File: config.mk
export PLATFORM = ihp-sg13g2
export DESIGN_NAME = interrupt_controller
export DESIGN_NICKNAME = d
export VERILOG_FILES = /design/src/rtl/interrupt_pkg.sv /design/src/rtl/irq_sync_edge.sv /design/src/rtl/interrupt_controller.sv
export SDC_FILE = /design/constraint.sdc
export NUM_CORES = 1
export LEC_CHECK = 0
export BUFFER_PORTS_ARGS = -buffer_cell sg13g2_buf_2
export CAP_MARGIN = 20
export CORE_MARGIN = 20
export CORE_UTILIZATION = 29
export CTS_CLUSTER_SIZE = 4
export DETAILED_ROUTE_END_ITERATION = 10
export GPL_TIMING_DRIVEN = 0
export PLACE_DENSITY = 0.47
export SYNTH_ARGS = -nofsm -noshare
export SYNTH_HDL_FRONTEND = slang
export SYNTH_SLANG_ARGS = --single-unit
File: constraint.sdc
create_clock -name clk -period 1.3 [get_ports clk]
set_input_delay 0.26 -clock clk [delete_from_list [all_inputs] [get_ports clk]]
set_output_delay 0.26 -clock clk [all_outputs]
set_load 0.01 [all_outputs]
File: src/rtl/interrupt_pkg.sv
// Shared register map, FSM state type and priority helper for the interrupt controller.
package interrupt_pkg;

    localparam int unsigned NumIrqMax = 8;

    localparam logic [2:0] RegEnable  = 3'd0;
    localparam logic [2:0] RegPending = 3'd1;
    localparam logic [2:0] RegEdge    = 3'd2;
    localparam logic [2:0] RegStatus  = 3'd3;
    localparam logic [2:0] RegEoi     = 3'd4;

    typedef enum logic [1:0] {
        StIdle,
        StRequest,
        StInService
    } irq_state_e;

    // Fixed priority: the lowest set index wins.
    function automatic logic [2:0] lowest_set(input logic [NumIrqMax-1:0] v);
        logic [2:0] idx;
        idx = '0;
        for (int i = NumIrqMax - 1; i >= 0; i--) begin
            if (v[i]) idx = 3'(i);
        end
        return idx;
    endfunction

endpackage

File: src/rtl/irq_sync_edge.sv
// Multi-flop synchroniser for one asynchronous interrupt line plus a rising-edge pulse.
module irq_sync_edge #(
    parameter int unsigned SYNC_STAGES = 2
) (
    input  logic clk,
    input  logic rst_n,
    input  logic async_i,
    output logic sync_o,
    output logic rise_o
);

    logic [SYNC_STAGES-1:0] sync_q, sync_d;
    logic                   prev_q;

    always_comb begin
        sync_d = {sync_q[SYNC_STAGES-2:0], async_i};
    end

    always_ff @(posedge clk or negedge rst_n) begin
        if (!rst_n) begin
            sync_q <= '0;
            prev_q <= 1'b0;
        end else begin
            sync_q <= sync_d;
            prev_q <= sync_q[SYNC_STAGES-1];
        end
    end

    assign sync_o = sync_q[SYNC_STAGES-1];
    assign rise_o = sync_q[SYNC_STAGES-1] & ~prev_q;

endmodule

File: src/rtl/interrupt_controller.sv
// Prioritising interrupt controller: sync, pending latch, mask, fixed-priority request to the
// CPU with ack/EOI handshake, and a small register port.
module interrupt_controller
    import interrupt_pkg::*;
#(
    parameter int unsigned NUM_IRQ     = 8,
    parameter int unsigned SYNC_STAGES = 2
) (
    input  logic        clk,
    input  logic        rst_n,
    input  logic [7:0]  irq_in,
    input  logic [2:0]  reg_addr,
    input  logic [31:0] reg_wdata,
    input  logic        reg_write,
    input  logic        reg_read,
    output logic [31:0] reg_rdata,
    output logic [7:0]  interrupt_req,
    input  logic        interrupt_ack,
    output logic [2:0]  irq_vector,
    output logic        irq_active
);

    logic [NUM_IRQ-1:0] sync, rise;
    logic [NUM_IRQ-1:0] enable_q, enable_d, edge_mode_q, edge_mode_d, pending_q, pending_d;
    logic [NUM_IRQ-1:0] w1c, ack_clr;
    logic [7:0]         eligible, vec_onehot, req_q, req_d;
    logic [2:0]         vector_q, vector_d;
    logic [31:0]        rdata_q, rdata_d;
    logic               eoi;
    irq_state_e         state_q, state_d;

    logic unused_wdata;
    assign unused_wdata = ^reg_wdata[31:8];

    for (genvar g = 0; g < NUM_IRQ; g++) begin : g_sync
        irq_sync_edge #(
            .SYNC_STAGES(SYNC_STAGES)
        ) u_sync (
            .clk    (clk),
            .rst_n  (rst_n),
            .async_i(irq_in[g]),
            .sync_o (sync[g]),
            .rise_o (rise[g])
        );
    end

    assign eligible   = 8'(pending_q & enable_q);
    assign vec_onehot = 8'd1 << vector_q;
    assign eoi        = reg_write && (reg_addr == RegEoi);
    assign w1c        = (reg_write && reg_addr == RegPending) ? reg_wdata[NUM_IRQ-1:0] : '0;
    assign ack_clr    = (state_q == StRequest && interrupt_ack) ?
                        (vec_onehot[NUM_IRQ-1:0] & edge_mode_q) : '0;

    always_comb begin
        enable_d    = enable_q;
        edge_mode_d = edge_mode_q;
        if (reg_write && reg_addr == RegEnable) enable_d = reg_wdata[NUM_IRQ-1:0];
        if (reg_write && reg_addr == RegEdge) edge_mode_d = reg_wdata[NUM_IRQ-1:0];
        // New edges are ORed in last so they survive a same-cycle W1C or ack clear.
        pending_d = (edge_mode_q & ((pending_q & ~w1c & ~ack_clr) | rise))
                  | (~edge_mode_q & sync);
    end

    always_comb begin
        state_d  = state_q;
        req_d    = req_q;
        vector_d = vector_q;
        unique case (state_q)
            StIdle: begin
                if (|eligible) begin
                    state_d  = StRequest;
                    vector_d = lowest_set(eligible);
                    req_d    = 8'd1 << vector_d;
                end
            end
            StRequest: begin
                if (interrupt_ack) begin
                    state_d = StInService;
                    req_d   = '0;
                end else if (!eligible[vector_q]) begin
                    state_d = StIdle;
                    req_d   = '0;
                end
            end
            StInService: begin
                if (eoi) state_d = StIdle;
            end
            default: begin
                state_d = StIdle;
                req_d   = '0;
            end
        endcase
    end

    // Read data is taken from current register values, so a same-cycle write is not visible.
    always_comb begin
        rdata_d = rdata_q;
        if (reg_read) begin
            case (reg_addr)
                RegEnable:  rdata_d = 32'(enable_q);
                RegPending: rdata_d = 32'(pending_q);
                RegEdge:    rdata_d = 32'(edge_mode_q);
                RegStatus:  rdata_d = {24'b0, irq_active, 4'b0, vector_q};
                default:    rdata_d = '0;
            endcase
        end
    end

    always_ff @(posedge clk or negedge rst_n) begin
        if (!rst_n) begin
            enable_q    <= '0;
            edge_mode_q <= '0;
            pending_q   <= '0;
            state_q     <= StIdle;
            req_q       <= '0;
            vector_q    <= '0;
            rdata_q     <= '0;
        end else begin
            enable_q    <= enable_d;
            edge_mode_q <= edge_mode_d;
            pending_q   <= pending_d;
            state_q     <= state_d;
            req_q       <= req_d;
            vector_q    <= vector_d;
            rdata_q     <= rdata_d;
        end
    end

    assign interrupt_req = req_q;
    assign irq_vector    = vector_q;
    assign irq_active    = (state_q != StIdle);
    assign reg_rdata     = rdata_q;

endmodule

==> impl_results.rst, run 1 <==
.. list-table::
   :header-rows: 1

   * - Metric
     - Value
   * - Most frequent cells in the layout
     - 69 x dfrbpq_1, 43 x buf_2, 43 x buf_1
   * - Clock Tree Root
     - buf_4
   * - Placeable core region
     - 18200 sq um
   * - Hold Fails Final Rpt
     - 0
   * - Number of nets at the end of the flow
     - roughly 420
   * - Remaining routing DRC violations
     - 0
   * - Initial antenna violation count
     - 0
   * - Via count of the first global-routing pass
     - 2401
   * - Startpoint-to-endpoint class of the critical path
     - reg2reg
   * - Site row count
     - 35
   * - Cell types with the largest area share after synthesis
     - dfrbpq_1 61%, mux2_1 6.5%, a21o_1 4.3%
   * - Path type of the worst min-delay path
     - in2reg
   * - Setup WS post-layout
     - approximately 100 ps
   * - Endpoint kind of the worst setup timing path
     - flip-flop
   * - Depth of the CTS H-tree
     - 4
   * - Total vias in the final route
     - ~2200
   * - Outcome
     - finished, violations left
   * - Count of pins over their slew limit
     - 0
   * - Total of buffers placed on input and output ports
     - 42
   * - Per-cell routed wire length
     - between 20 and 30 um
   * - First-pass GRT wire length
     - 16.8 mm
   * - Remaining global-route overflow
     - 0
   * - Kind of launch point of the worst setup path
     - flip-flop
   * - Synth unique cells
     - 29
   * - Final antenna diode count
     - 0
   * - Yosys warning count
     - 1
   * - Die Height
     - around 180 um
   * - Sinks on the clock net
     - 69
   * - Critical path data arrival time
     - approximately 1400 ps
   * - Die Outline Area
     - about 32000 sq um
   * - Largest net degree at the start of global routing
     - 17
   * - PnR Total Power
     - 6240 uW
   * - Synth Flop Type
     - dfrbpq_1
   * - Maximum clock frequency
     - 0.836 GHz
   * - Worst-path clk slew
     - about 30 ps
   * - Fin Hold WS
     - 139 ps
   * - Setup slack at placement
     - -50.9 ps
   * - Slew margin rel.
     - between 80% and 90%
   * - Max Buffers Root-to-Sink
     - 2
   * - Drt total wl
     - roughly 11 mm
   * - Unrepaired setup endpoints after global routing
     - no
   * - Per-cell via count in the routed design
     - between 5 and 6
   * - Total routing resource utilization after global routing
     - roughly 5%
   * - Router iterations before antenna repair
     - 4
   * - Crit path max-delay family
     - compound AO/OA/AOI/OAI gates
   * - Count of maximum capacitance violations
     - 0
   * - Synth area leader
     - dfrbpq_1
   * - Post-route minimum period
     - between 1000 and 1500 ps
   * - DRC violation total after the first TritonRoute iteration
     - about 120
   * - Flop and latch count out of synthesis
     - 69
   * - Critical path's slowest cell
     - dfrbpq_1
   * - Highest ir drop seen on vdd
     - roughly 5300 uV
   * - Required time of the critical path
     - between 1500 and 2000 ps
   * - Crit path cell chain
     - buf_8 -> buf_4 -> nor2b_2 -> a221oi_1 -> a21oi_1 -> a21o_1 -> buf_8 -> a21o_1
   * - Share of post-route cells with drive strength above 1
     - 18.7%
   * - Total leakage power
     - approximately 0.75 uW
   * - Slew at the pin closest to its max-slew limit
     - between 300 and 400 ps
   * - Final TNS setup
     - 0 ps
   * - Critical path peak fanout
     - 8
   * - Delay contributed by the slowest stage of the critical path
     - ~190 ps
   * - Placed inst area
     - ~6200 sq um
   * - Global placement routability congestion
     - just over 0.5
   * - Final period utilization
     - 92.0%
   * - Post-route cell area
     - slightly below 7000 sq um
   * - Final setup viols
     - 0
   * - Post-synth top area share
     - between 60 and 70%
   * - Sequential-to-total area share from yosys stat
     - around three fifths
   * - Worst Clk Skew
     - ~2.5 ps
   * - Top-level I/O count
     - 92
   * - Total half-perimeter wirelength after legalization and detailed placement
     - 8.62 mm
   * - Violated checks
     - max-fanout violations
   * - Number of buffers added by the clock tree synthesis step
     - 17
   * - Buffers & Inverters on Critical Path
     - 3
   * - Synthesized instance count
     - around 270
   * - Area growth from synthesis to final layout
     - 22.8%
   * - Commonest non-fill, non-tap cell in the layout
     - dfrbpq_1
   * - Pins over their fanout limit
     - 1
   * - CTS tree
     - done
   * - Initial standard-cell utilization of the core
     - a little under a third
   * - ANT nets after route
     - 0
   * - TAP cells
     - 0
   * - Synthesized area per cell
     - between 20 and 25 sq um
   * - Mapped cell area
     - approximately 5600 sq um
   * - Power density over the cells
     - around 920 nW/um^2
   * - Die X-Extent
     - roughly 180 um
   * - Clock Latency Late Sink
     - around 330 ps
==> Yosys cell counts (all sizes together) (2+ instances only) <==
cell type  count
nand2         30
mux2          20
a22oi         10
and2           6
nor2          11
nand3b         2
nor2b          4
buf           31
a221oi        10
nand3          6
nand2b         8
a21o          19
and3           2
mux4           5
a21oi          4
nor3           5
o21ai         11
inv           12
dfrbpq        69
==> cell type report <==
class / count / area [sq um]
buffer: 31 / 267
clock inverter: 11 / 59.9
inverter: 12 / 68.9
multi-input combinational: 154 / 1830
tie: 24 / 174
clock buffer: 17 / 392
timing repair buffer: 67 / 642
fill: 1142 / 11400
sequential: 69 / 3380
==> per-layer routing <==
| metal | track usage (%) | wire (um) | share of wire [%] | vias to the layer above |
|---|---|---|---|---|
| Metal1 | - | - | - | 1180 |
| Metal2 | 11.5 | 5580 | 50 | 958 |
| Metal3 | 8.54 | 5360 | 48 | 33 |
| Metal4 | 0 | 182 | 1.6 | 2 |
| Metal5 | 0 | 6 | 0.054 | - |
==> cells by family (layout without fill, tap and decap cells) <==
| family | Yosys count | after routing | share of synthesized area, % |
|---|---|---|---|
| DFF | 69 | 69 | 60.9 |
| other | 1 | 24 | 0.131 |
| AOI/OAI and AO/OA | 54 | 54 | 11.4 |
| and+or+nand+nor | 75 | 75 | 11.6 |
| muxes | 25 | 25 | 9.97 |
| buffers and inverters | 43 | 138 | 6.05 |
==> registers in the layout, summed over array words and instances (netlist names) <==
signal,count
pending_q,8
irq_vector,3
interrupt_req,8
edge_mode_q,8
g_sync.u_sync.sync_q,16
enable_q,8
state_q,2
g_sync.u_sync.prev_q,8
reg_rdata,8
==> report_power, final <==
group          switching, uW  total [uW]  internal (uW)
Clock                    596        1550            951
Combinational            576        1150            577
Sequential               217        3540           3320
Total                   1390        6240           4850
==> path summary, 6_finish.rpt <==
| path | cells after the start | slack [ps] | startpoint | endpoint |
|---|---|---|---|---|
| setup / recovery | 8 | 100 | irq_vector[1]$_DFFE_PN0P_ | interrupt_req[3]$_DFFE_PN0P_ |
| hold / removal | 2 | 140 | reg_wdata[0] | enable_q[0]$_DFFE_PN0P_ |
| setup reg to reg | 8 | 100 | irq_vector[1]$_DFFE_PN0P_ | interrupt_req[3]$_DFFE_PN0P_ |
| hold reg to reg | 0 | 190 | g_sync[7].u_sync.sync_q[0]$_DFF_PN0_ | g_sync[7].u_sync.sync_q[1]$_DFF_PN0_ |
| max in group asynchronous | 4 | 450 | rst_n | reg_rdata[1]$_DFFE_PN0P_ |
| min in group asynchronous | 2 | 280 | rst_n | reg_rdata[3]$_DFFE_PN0P_ |
==> what timing repair did <==
item                                   in CTS  in global routing
gates cloned                                0                  0
hold buffers                                8                  0
setup endpoints to repair                   8                  3
pin swaps                                   0                  4
setup buffers                               1                  2
resized for setup                           2                  1
endpoints found under the hold margin       8                  0
==> through the flow <==
stage	instances	utilization, %
finish	385	37.4
floorplan	290	-
detailed placement	346	34.0
global route	385	37.4
CTS	383	37.3
global placement	332	33.5
No activity file was read; power rests on OpenSTA's default activity.
==> run 2, diff against run 1 <==
--- a/config.mk
+++ b/config.mk
@@ -7,6 +7,7 @@
 export LEC_CHECK = 0
 export BUFFER_PORTS_ARGS = -buffer_cell sg13g2_buf_2
 export CAP_MARGIN = 20
+export CORE_ASPECT_RATIO = 1.5
 export CORE_MARGIN = 20
 export CORE_UTILIZATION = 29
 export CTS_CLUSTER_SIZE = 4
==> run 2 against run 1 <==
Effect of this change:
- the flow still finishes with violations (max-fanout violations)
- sequential power about the same
- combinational power about the same
- utilization increased by 0.10 points
- register-to-register slack about the same
- via count decreased by 1.0%
- clock-buffer cell count unchanged
- critical endpoint unchanged
- die area increased by 0.72%
- first-iteration DRC count increased by 22%
- global-route usage increased by 0.081 points
==> impl_results.rst, run 2 (same netlist as run 1, synthesis figures left out) <==
.. list-table::
   :header-rows: 1

   * - Metric
     - Value
   * - Capturing point of the worst reg2reg path
     - interrupt_req[3]$_DFFE_PN0P_
   * - Critical path peak fanout
     - 8
   * - Post-route minimum period
     - roughly 1200 ps
   * - TAP cells
     - 0
   * - Router iterations before antenna repair
     - 4
   * - Largest reg by FF count
     - g_sync.u_sync.sync_q
   * - Critical path launch point
     - irq_vector[1]$_DFFE_PN0P_
   * - Maximum clock frequency
     - slightly above 0.8 GHz
   * - Total routing resource utilization after global routing
     - between 5 and 6%
   * - CTS tree
     - done
   * - Top-level I/O count
     - 92
   * - Max Buffers Root-to-Sink
     - 2
   * - Path type of the worst min-delay path
     - in2reg
   * - DRC violation total after the first TritonRoute iteration
     - 140
   * - Outcome
     - finished, violations left
   * - Max reg flops
     - 16
   * - Pins over their fanout limit
     - 1
   * - Global placement routability congestion
     - 0.515
   * - Clock Tree Root
     - buf_8
   * - Commonest non-fill, non-tap cell in the layout
     - dfrbpq_1
   * - Unrepaired setup endpoints after global routing
     - no
   * - Kind of launch point of the worst setup path
     - flip-flop
   * - Drt total wl
     - around 11 mm
   * - Total leakage power
     - about 0.77 uW
   * - Hold Crit Endpoint
     - g_sync[7].u_sync.sync_q[0]$_DFF_PN0_
   * - Slack of the worst reg-to-reg path
     - a little under 100 ps
   * - Number of nets at the end of the flow
     - ~410
   * - Clock Latency Late Sink
     - a little under 300 ps
   * - Worst reg2reg path startpoint
     - irq_vector[1]$_DFFE_PN0P_
   * - Sinks on the clock net
     - between 60 and 70
   * - Via count of the first global-routing pass
     - around 2400
   * - First-pass GRT wire length
     - roughly 17 mm
   * - Site row count
     - 44
   * - Total of buffers placed on input and output ports
     - 42
   * - Share of post-route cells with drive strength above 1
     - 19.7%
   * - Per-cell via count in the routed design
     - ~5.7
   * - Placed inst area
     - ~6200 sq um
   * - Violated checks
     - max-fanout violations
   * - Most frequent cells in the layout
     - 68 x dfrbpq_1, 43 x buf_2, 41 x buf_1
   * - Required time of the critical path
     - ~1500 ps
   * - Depth of the CTS H-tree
     - 4
   * - Startpoint of the worst hold path
     - irq_in[7]
   * - PnR Total Power
     - 7310 uW
   * - ANT nets after route
     - 0
   * - Total half-perimeter wirelength after legalization and detailed placement
     - around 9 mm
   * - Critical path data arrival time
     - 1380 ps
   * - Final TNS setup
     - 0 ps
   * - Initial antenna violation count
     - 0
   * - Final period utilization
     - slightly above 90%
   * - Initial standard-cell utilization of the core
     - 29.6%
   * - Hold Fails Final Rpt
     - 0
   * - Count of pins over their slew limit
     - 0
   * - Slew at the pin closest to its max-slew limit
     - 380 ps
   * - Startpoint-to-endpoint class of the critical path
     - reg2reg
   * - Total vias in the final route
     - ~2200
   * - Largest net degree at the start of global routing
     - 17
   * - Worst hold path cell count
     - 1
   * - Post-route cell area
     - roughly 7000 sq um
   * - Worst Clk Skew
     - 4.85 ps
   * - Fill cell instance count of the final layout
     - around 1200
   * - Endpoint kind of the worst setup timing path
     - flip-flop
   * - Final setup viols
     - 0
   * - Per-cell routed wire length
     - 30.4 um
   * - Highest ir drop seen on vdd
     - approximately 13000 uV
   * - Die Height
     - between 200 and 250 um
   * - Area growth from synthesis to final layout
     - 26.7%
   * - Die X-Extent
     - around 150 um
   * - Remaining routing DRC violations
     - 0
   * - Remaining global-route overflow
     - 0
   * - Number of buffers added by the clock tree synthesis step
     - 17
   * - Final antenna diode count
     - 0
   * - Die Outline Area
     - 32000 sq um
   * - Count of maximum capacitance violations
     - 0
   * - Placeable core region
     - roughly 19000 sq um
   * - Slew margin rel.
     - 84.8%
   * - Count of cells along the worst register-to-register path
     - 8
   * - Power density over the cells
     - 1040 nW/um^2
   * - Worst-path clk slew
     - 30 ps
-- run 2: cell count changes in the layout (fill, tap and decap cells not counted), sizes merged --
cell,change
dlygate4sd3,-8
buf,-2
-- run 2: through the flow --
| step | std cells | hold slack [ps] | worst slack (ps) | utilization (%) |
|---|---|---|---|---|
| 2_1_floorplan | 290 | 184 | 266 | - |
| 3_5_place_dp | 346 | 184 | -106 | 33.1 |
| 3_3_place_gp | 332 | 184 | -124 | 32.5 |
| 6_report | 375 | 55.2 | 97.8 | 37.5 |
| 4_1_cts | 375 | 36.4 | 26.1 | 37.4 |
| 5_1_grt | 375 | 24.0 | 8.05 | 37.5 |
-- run 2: layout make-up --
class	count	area [sq um]	area share, %
buffer	31	267	3.79
sequential	69	3380	48.1
inverter	12	68.9	0.980
tie	24	174	2.48
clock buffer	17	749	10.6
multi-input combinational	154	1840	26.1
clock inverter	11	59.9	0.851
timing repair buffer	57	497	7.07
-- run 2: how the worst max path moves through the flow --
stage / to / slack [ps]
floorplan: interrupt_req[4]$_DFFE_PN0P_ / 270
global placement: reg_rdata[4]$_DFFE_PN0P_ / -120
detailed placement: interrupt_req[2]$_DFFE_PN0P_ / -110
CTS: interrupt_req[3]$_DFFE_PN0P_ / 30
global route: interrupt_req[3]$_DFFE_PN0P_ / 8
finish: interrupt_req[3]$_DFFE_PN0P_ / 100
-- run 2: power breakdown --
| part | total, uW | internal [uW] | switching, uW |
|---|---|---|---|
| combinational | 1150 | 555 | 594 |
| clock | 2620 | 1860 | 752 |
| sequential | 3550 | 3330 | 221 |
-- run 2: worst max-delay path, stage by stage (launching register included) --
cell and delay, ps:
dfrbpq_1 190, buf_8 80, buf_4 110, nor2_2 70, a221oi_1 190, a21oi_2 100, a21o_1 140, buf_8 90
a21o_1 110
-- run 2: routing by layer --
metal | global-route usage, % | routed length [um] | vias up
Metal4 | 0 | 344 | 0
Metal5 | 0 | 0 | -
Metal1 | - | - | 1160
Metal3 | 7.63 | 4900 | 33
Metal2 | 13.1 | 6160 | 958
-- run 2: timing repair --
item / CTS / global route
hold buffers: 0 / 0
pin swaps: 0 / 2
endpoints found under the setup margin: 8 / 8
hold endpoints to repair: 0 / 0
gates resized for setup: 2 / 3
setup buffers: 1 / 0
==> run 3, diff against run 2 <==
--- a/config.mk
+++ b/config.mk
@@ -13,7 +13,8 @@
 export CTS_CLUSTER_SIZE = 4
 export DETAILED_ROUTE_END_ITERATION = 10
 export GPL_TIMING_DRIVEN = 0
-export PLACE_DENSITY = 0.47
+export PLACE_DENSITY = 0.46
 export SYNTH_ARGS = -nofsm -noshare
 export SYNTH_HDL_FRONTEND = slang
+export SYNTH_HIERARCHICAL = 1
 export SYNTH_SLANG_ARGS = --single-unit
==> run 3 against run 2 <==
Effect of this change:
- the flow still finishes with violations (max-fanout violations)
- area after synthesis rose by 2.3%
- sequential cell count unchanged
- sequential power rose by 1%
- routed wire length is 1.7% higher
- worst hold slack worse by 1.4 ps
==> impl_results.rst, run 3 <==
.. list-table::
   :header-rows: 1

   * - Metric
     - Value
   * - Initial antenna violation count
     - 0
   * - Unrepaired setup endpoints after global routing
     - no
   * - Total leakage power
     - 0.775 uW
   * - Slew margin rel.
     - 80.0%
   * - List of most frequent post-synthesis cells
     - 69 x dfrbpq_1, 32 x inv_1, 32 x o21ai_1
   * - Endpoint kind of the worst setup timing path
     - flip-flop
   * - Final antenna diode count
     - 0
   * - Highest ir drop seen on vdd
     - between 10000 and 15000 uV
   * - First-pass GRT wire length
     - roughly 18 mm
   * - Commonest non-fill, non-tap cell in the layout
     - dfrbpq_1
   * - Crit path max-delay family
     - compound AO/OA/AOI/OAI gates
   * - Per-cell routed wire length
     - 29.4 um
   * - Violated checks
     - max-fanout violations
   * - Cell types with the largest area share after synthesis
     - dfrbpq_1 60%, mux2_1 6.4%, o21ai_1 5.1%
   * - Count of cells along the worst register-to-register path
     - 7
   * - Remaining routing DRC violations
     - 0
   * - DRC violation total after the first TritonRoute iteration
     - roughly 100
   * - Sinks on the clock net
     - 69
   * - Slew at the pin closest to its max-slew limit
     - between 500 and 600 ps
   * - Global placement routability congestion
     - between 0.5 and 0.6
   * - Worst-path clk slew
     - 30 ps
   * - Synthesized instance count
     - roughly 280
   * - Worst hold path cell count
     - 1
   * - Buffers & Inverters on Critical Path
     - 2
   * - PnR Total Power
     - 7390 uW
   * - Die X-Extent
     - about 150 um
   * - Total of buffers placed on input and output ports
     - 41
   * - ANT nets after route
     - 0
   * - TAP cells
     - 0
   * - Startpoint-to-endpoint class of the critical path
     - reg2reg
   * - Final setup viols
     - 0
   * - Delay contributed by the slowest stage of the critical path
     - ~190 ps
   * - Placed inst area
     - 6340 sq um
   * - Synth Flop Type
     - dfrbpq_1
   * - Site row count
     - 44
   * - Finished Core Util
     - between 30% and 40%
   * - Synthesized area per cell
     - about 20 sq um
   * - Worst Clk Skew
     - 4.73 ps
   * - Fin Hold WS
     - between 50 and 60 ps
   * - Yosys warning count
     - 11
   * - Top-level I/O count
     - 92
   * - CTS hold repair buffers
     - 0
   * - Remaining global-route overflow
     - 0
   * - Power density over the cells
     - between 1000 and 1500 nW/um^2
   * - Via count of the first global-routing pass
     - 2479
   * - Largest reg by FF count
     - g_sync.u_sync/sync_q
   * - Outcome
     - finished, violations left
   * - Post-route cell area
     - about 7200 sq um
   * - Die Height
     - 211 um
   * - Final period utilization
     - between 90% and 100%
   * - Total half-perimeter wirelength after legalization and detailed placement
     - 9.21 mm
   * - Clock Latency Late Sink
     - just under 300 ps
   * - WP depth
     - 7
   * - Total routing resource utilization after global routing
     - 5.12%
   * - Crit path cell chain
     - buf_8 -> buf_4 -> nor2b_2 -> a221oi_1 -> a21oi_2 -> a21o_2 -> a21o_1
   * - Largest net degree at the start of global routing
     - 17
   * - Critical path peak fanout
     - 8
   * - Flop and latch count out of synthesis
     - 69
   * - Synth unique cells
     - 28
   * - Required time of the critical path
     - roughly 1500 ps
   * - Sequential-to-total area share from yosys stat
     - approximately 60%
   * - Post-synth top area share
     - between 50% and 60%
   * - Kind of launch point of the worst setup path
     - flip-flop
   * - Die Outline Area
     - about 33000 sq um
   * - Most frequent cells in the layout
     - 68 x dfrbpq_1, 45 x buf_1, 43 x inv_1
   * - Post-route minimum period
     - 1190 ps
   * - Mapped cell area
     - 5680 sq um
   * - Depth of the CTS H-tree
     - 4
   * - Maximum clock frequency
     - around 0.84 GHz
   * - Synth area leader
     - dfrbpq_1
   * - Count of maximum capacitance violations
     - 0
   * - CTS tree
     - done
   * - Pins over their fanout limit
     - 1
   * - Router iterations before antenna repair
     - 4
   * - Per-cell via count in the routed design
     - 5.78
   * - Leading cell type by number of instances after synthesis
     - dfrbpq_1
   * - Share of post-route cells with drive strength above 1
     - between 20% and 30%
   * - Path type of the worst min-delay path
     - in2reg
   * - Total vias in the final route
     - 2283
   * - Max Buffers Root-to-Sink
     - 2
   * - Max reg flops
     - 16
   * - Drt total wl
     - between 10 and 15 mm
   * - Fill cell instance count of the final layout
     - 1200
   * - Count of pins over their slew limit
     - 0
   * - Area growth from synthesis to final layout
     - 26.8%
   * - Initial standard-cell utilization of the core
     - a little under a third
   * - Critical path data arrival time
     - 1360 ps
   * - Final TNS setup
     - 0 ps
   * - Number of buffers added by the clock tree synthesis step
     - 17
   * - Clock Tree Root
     - buf_8
   * - Number of nets at the end of the flow
     - between 400 and 500
   * - Hold Fails Final Rpt
     - 0
   * - Placeable core region
     - between 15000 and 20000 sq um
   * - Critical path's slowest cell
     - dfrbpq_2
[run 3: changes by cell type after synthesis, moves of 3 or more]
cell     previous run  this run
a21o_1             19         7
and2_1              6         3
inv_1              10        32
nand2_1            28        14
nand3_1             6         3
nand4_1             1         4
nor2b_2             1         8
nor3_1              4         1
o21ai_1            11        32
[run 3: final timing paths]
kind,start,endpoint,slack (ps)
setup reg to reg,irq_vector[1]$_DFFE_PN0P_,interrupt_req[0]$_DFFE_PN0P_,110
setup / recovery,irq_vector[1]$_DFFE_PN0P_,interrupt_req[0]$_DFFE_PN0P_,110
hold reg to reg,g_sync[5].u_sync/sync_q[0]$_DFF_PN0_,g_sync[5].u_sync/sync_q[1]$_DFF_PN0_,190
min in group asynchronous,rst_n,g_sync[7].u_sync/sync_q[0]$_DFF_PN0_,440
hold / removal,irq_in[6],g_sync[6].u_sync/sync_q[0]$_DFF_PN0_,50
max in group asynchronous,rst_n,g_sync[6].u_sync/sync_q[1]$_DFF_PN0_,460
[run 3: what timing repair did]
action                                  in CTS  in global routing
setup buffers                                0                  4
gates resized for setup                      6                  2
endpoints found under the setup margin       9                  4
pin swaps                                    0                  5
[run 3: layout make-up]
cell class	instances	area (sq um)	area share (%)
Inverter	33	192	2.67
Tie cell	24	174	2.42
Sequential cell	69	3380	46.9
Multi-Input combinational cell	152	1870	25.9
Buffer	28	258	3.58
Timing Repair Buffer	61	524	7.28
Clock buffer	17	749	10.4
Clock inverter	11	59.9	0.831
[run 3: kinds of logic (layout without fill, tap and decap cells)]
logic type             count (synthesis)  count (layout)  share of synthesized area, %
AO/OA/AOI/OAI                         65              65                          12.2
buffers and inverters                 61             150                          7.92
flip-flops                            69              69                          59.5
multiplexers                          25              25                          9.74
other                                  1              24                         0.128
AND/OR/NAND/NOR                       62              62                          10.5
[run 3: stage by stage]
stage          setup slack [ps]  std cells
4_1_cts                    37.8        391
2_1_floorplan               256        306
6_report                    114        395
3_3_place_gp               -122        347
3_5_place_dp               -168        363
5_1_grt                    3.02        395
[run 3: layer usage]
metal / share of wire, % / GRT usage (%) / wire length [um] / vias up
Metal5: 0 / 0 / 0 / -
Metal3: 44 / 8.17 / 5120 / 43
Metal1: - / - / - / 1213
Metal2: 52 / 12.8 / 6030 / 1027
Metal4: 3.8 / 0 / 446 / 0
[run 3: power by group]
group | switching [uW] | internal [uW] | total, uW
logic | 627 | 555 | 1180
clock network | 754 | 1860 | 2620
registers | 234 | 3350 | 3590
[run 3: worst register-to-register path: stages (launching register included)]
cell and delay, ps:
dfrbpq_2 190, buf_8 80, buf_4 90, nor2b_2 110, a221oi_1 180, a21oi_2 120, a21o_2 180, a21o_1 120
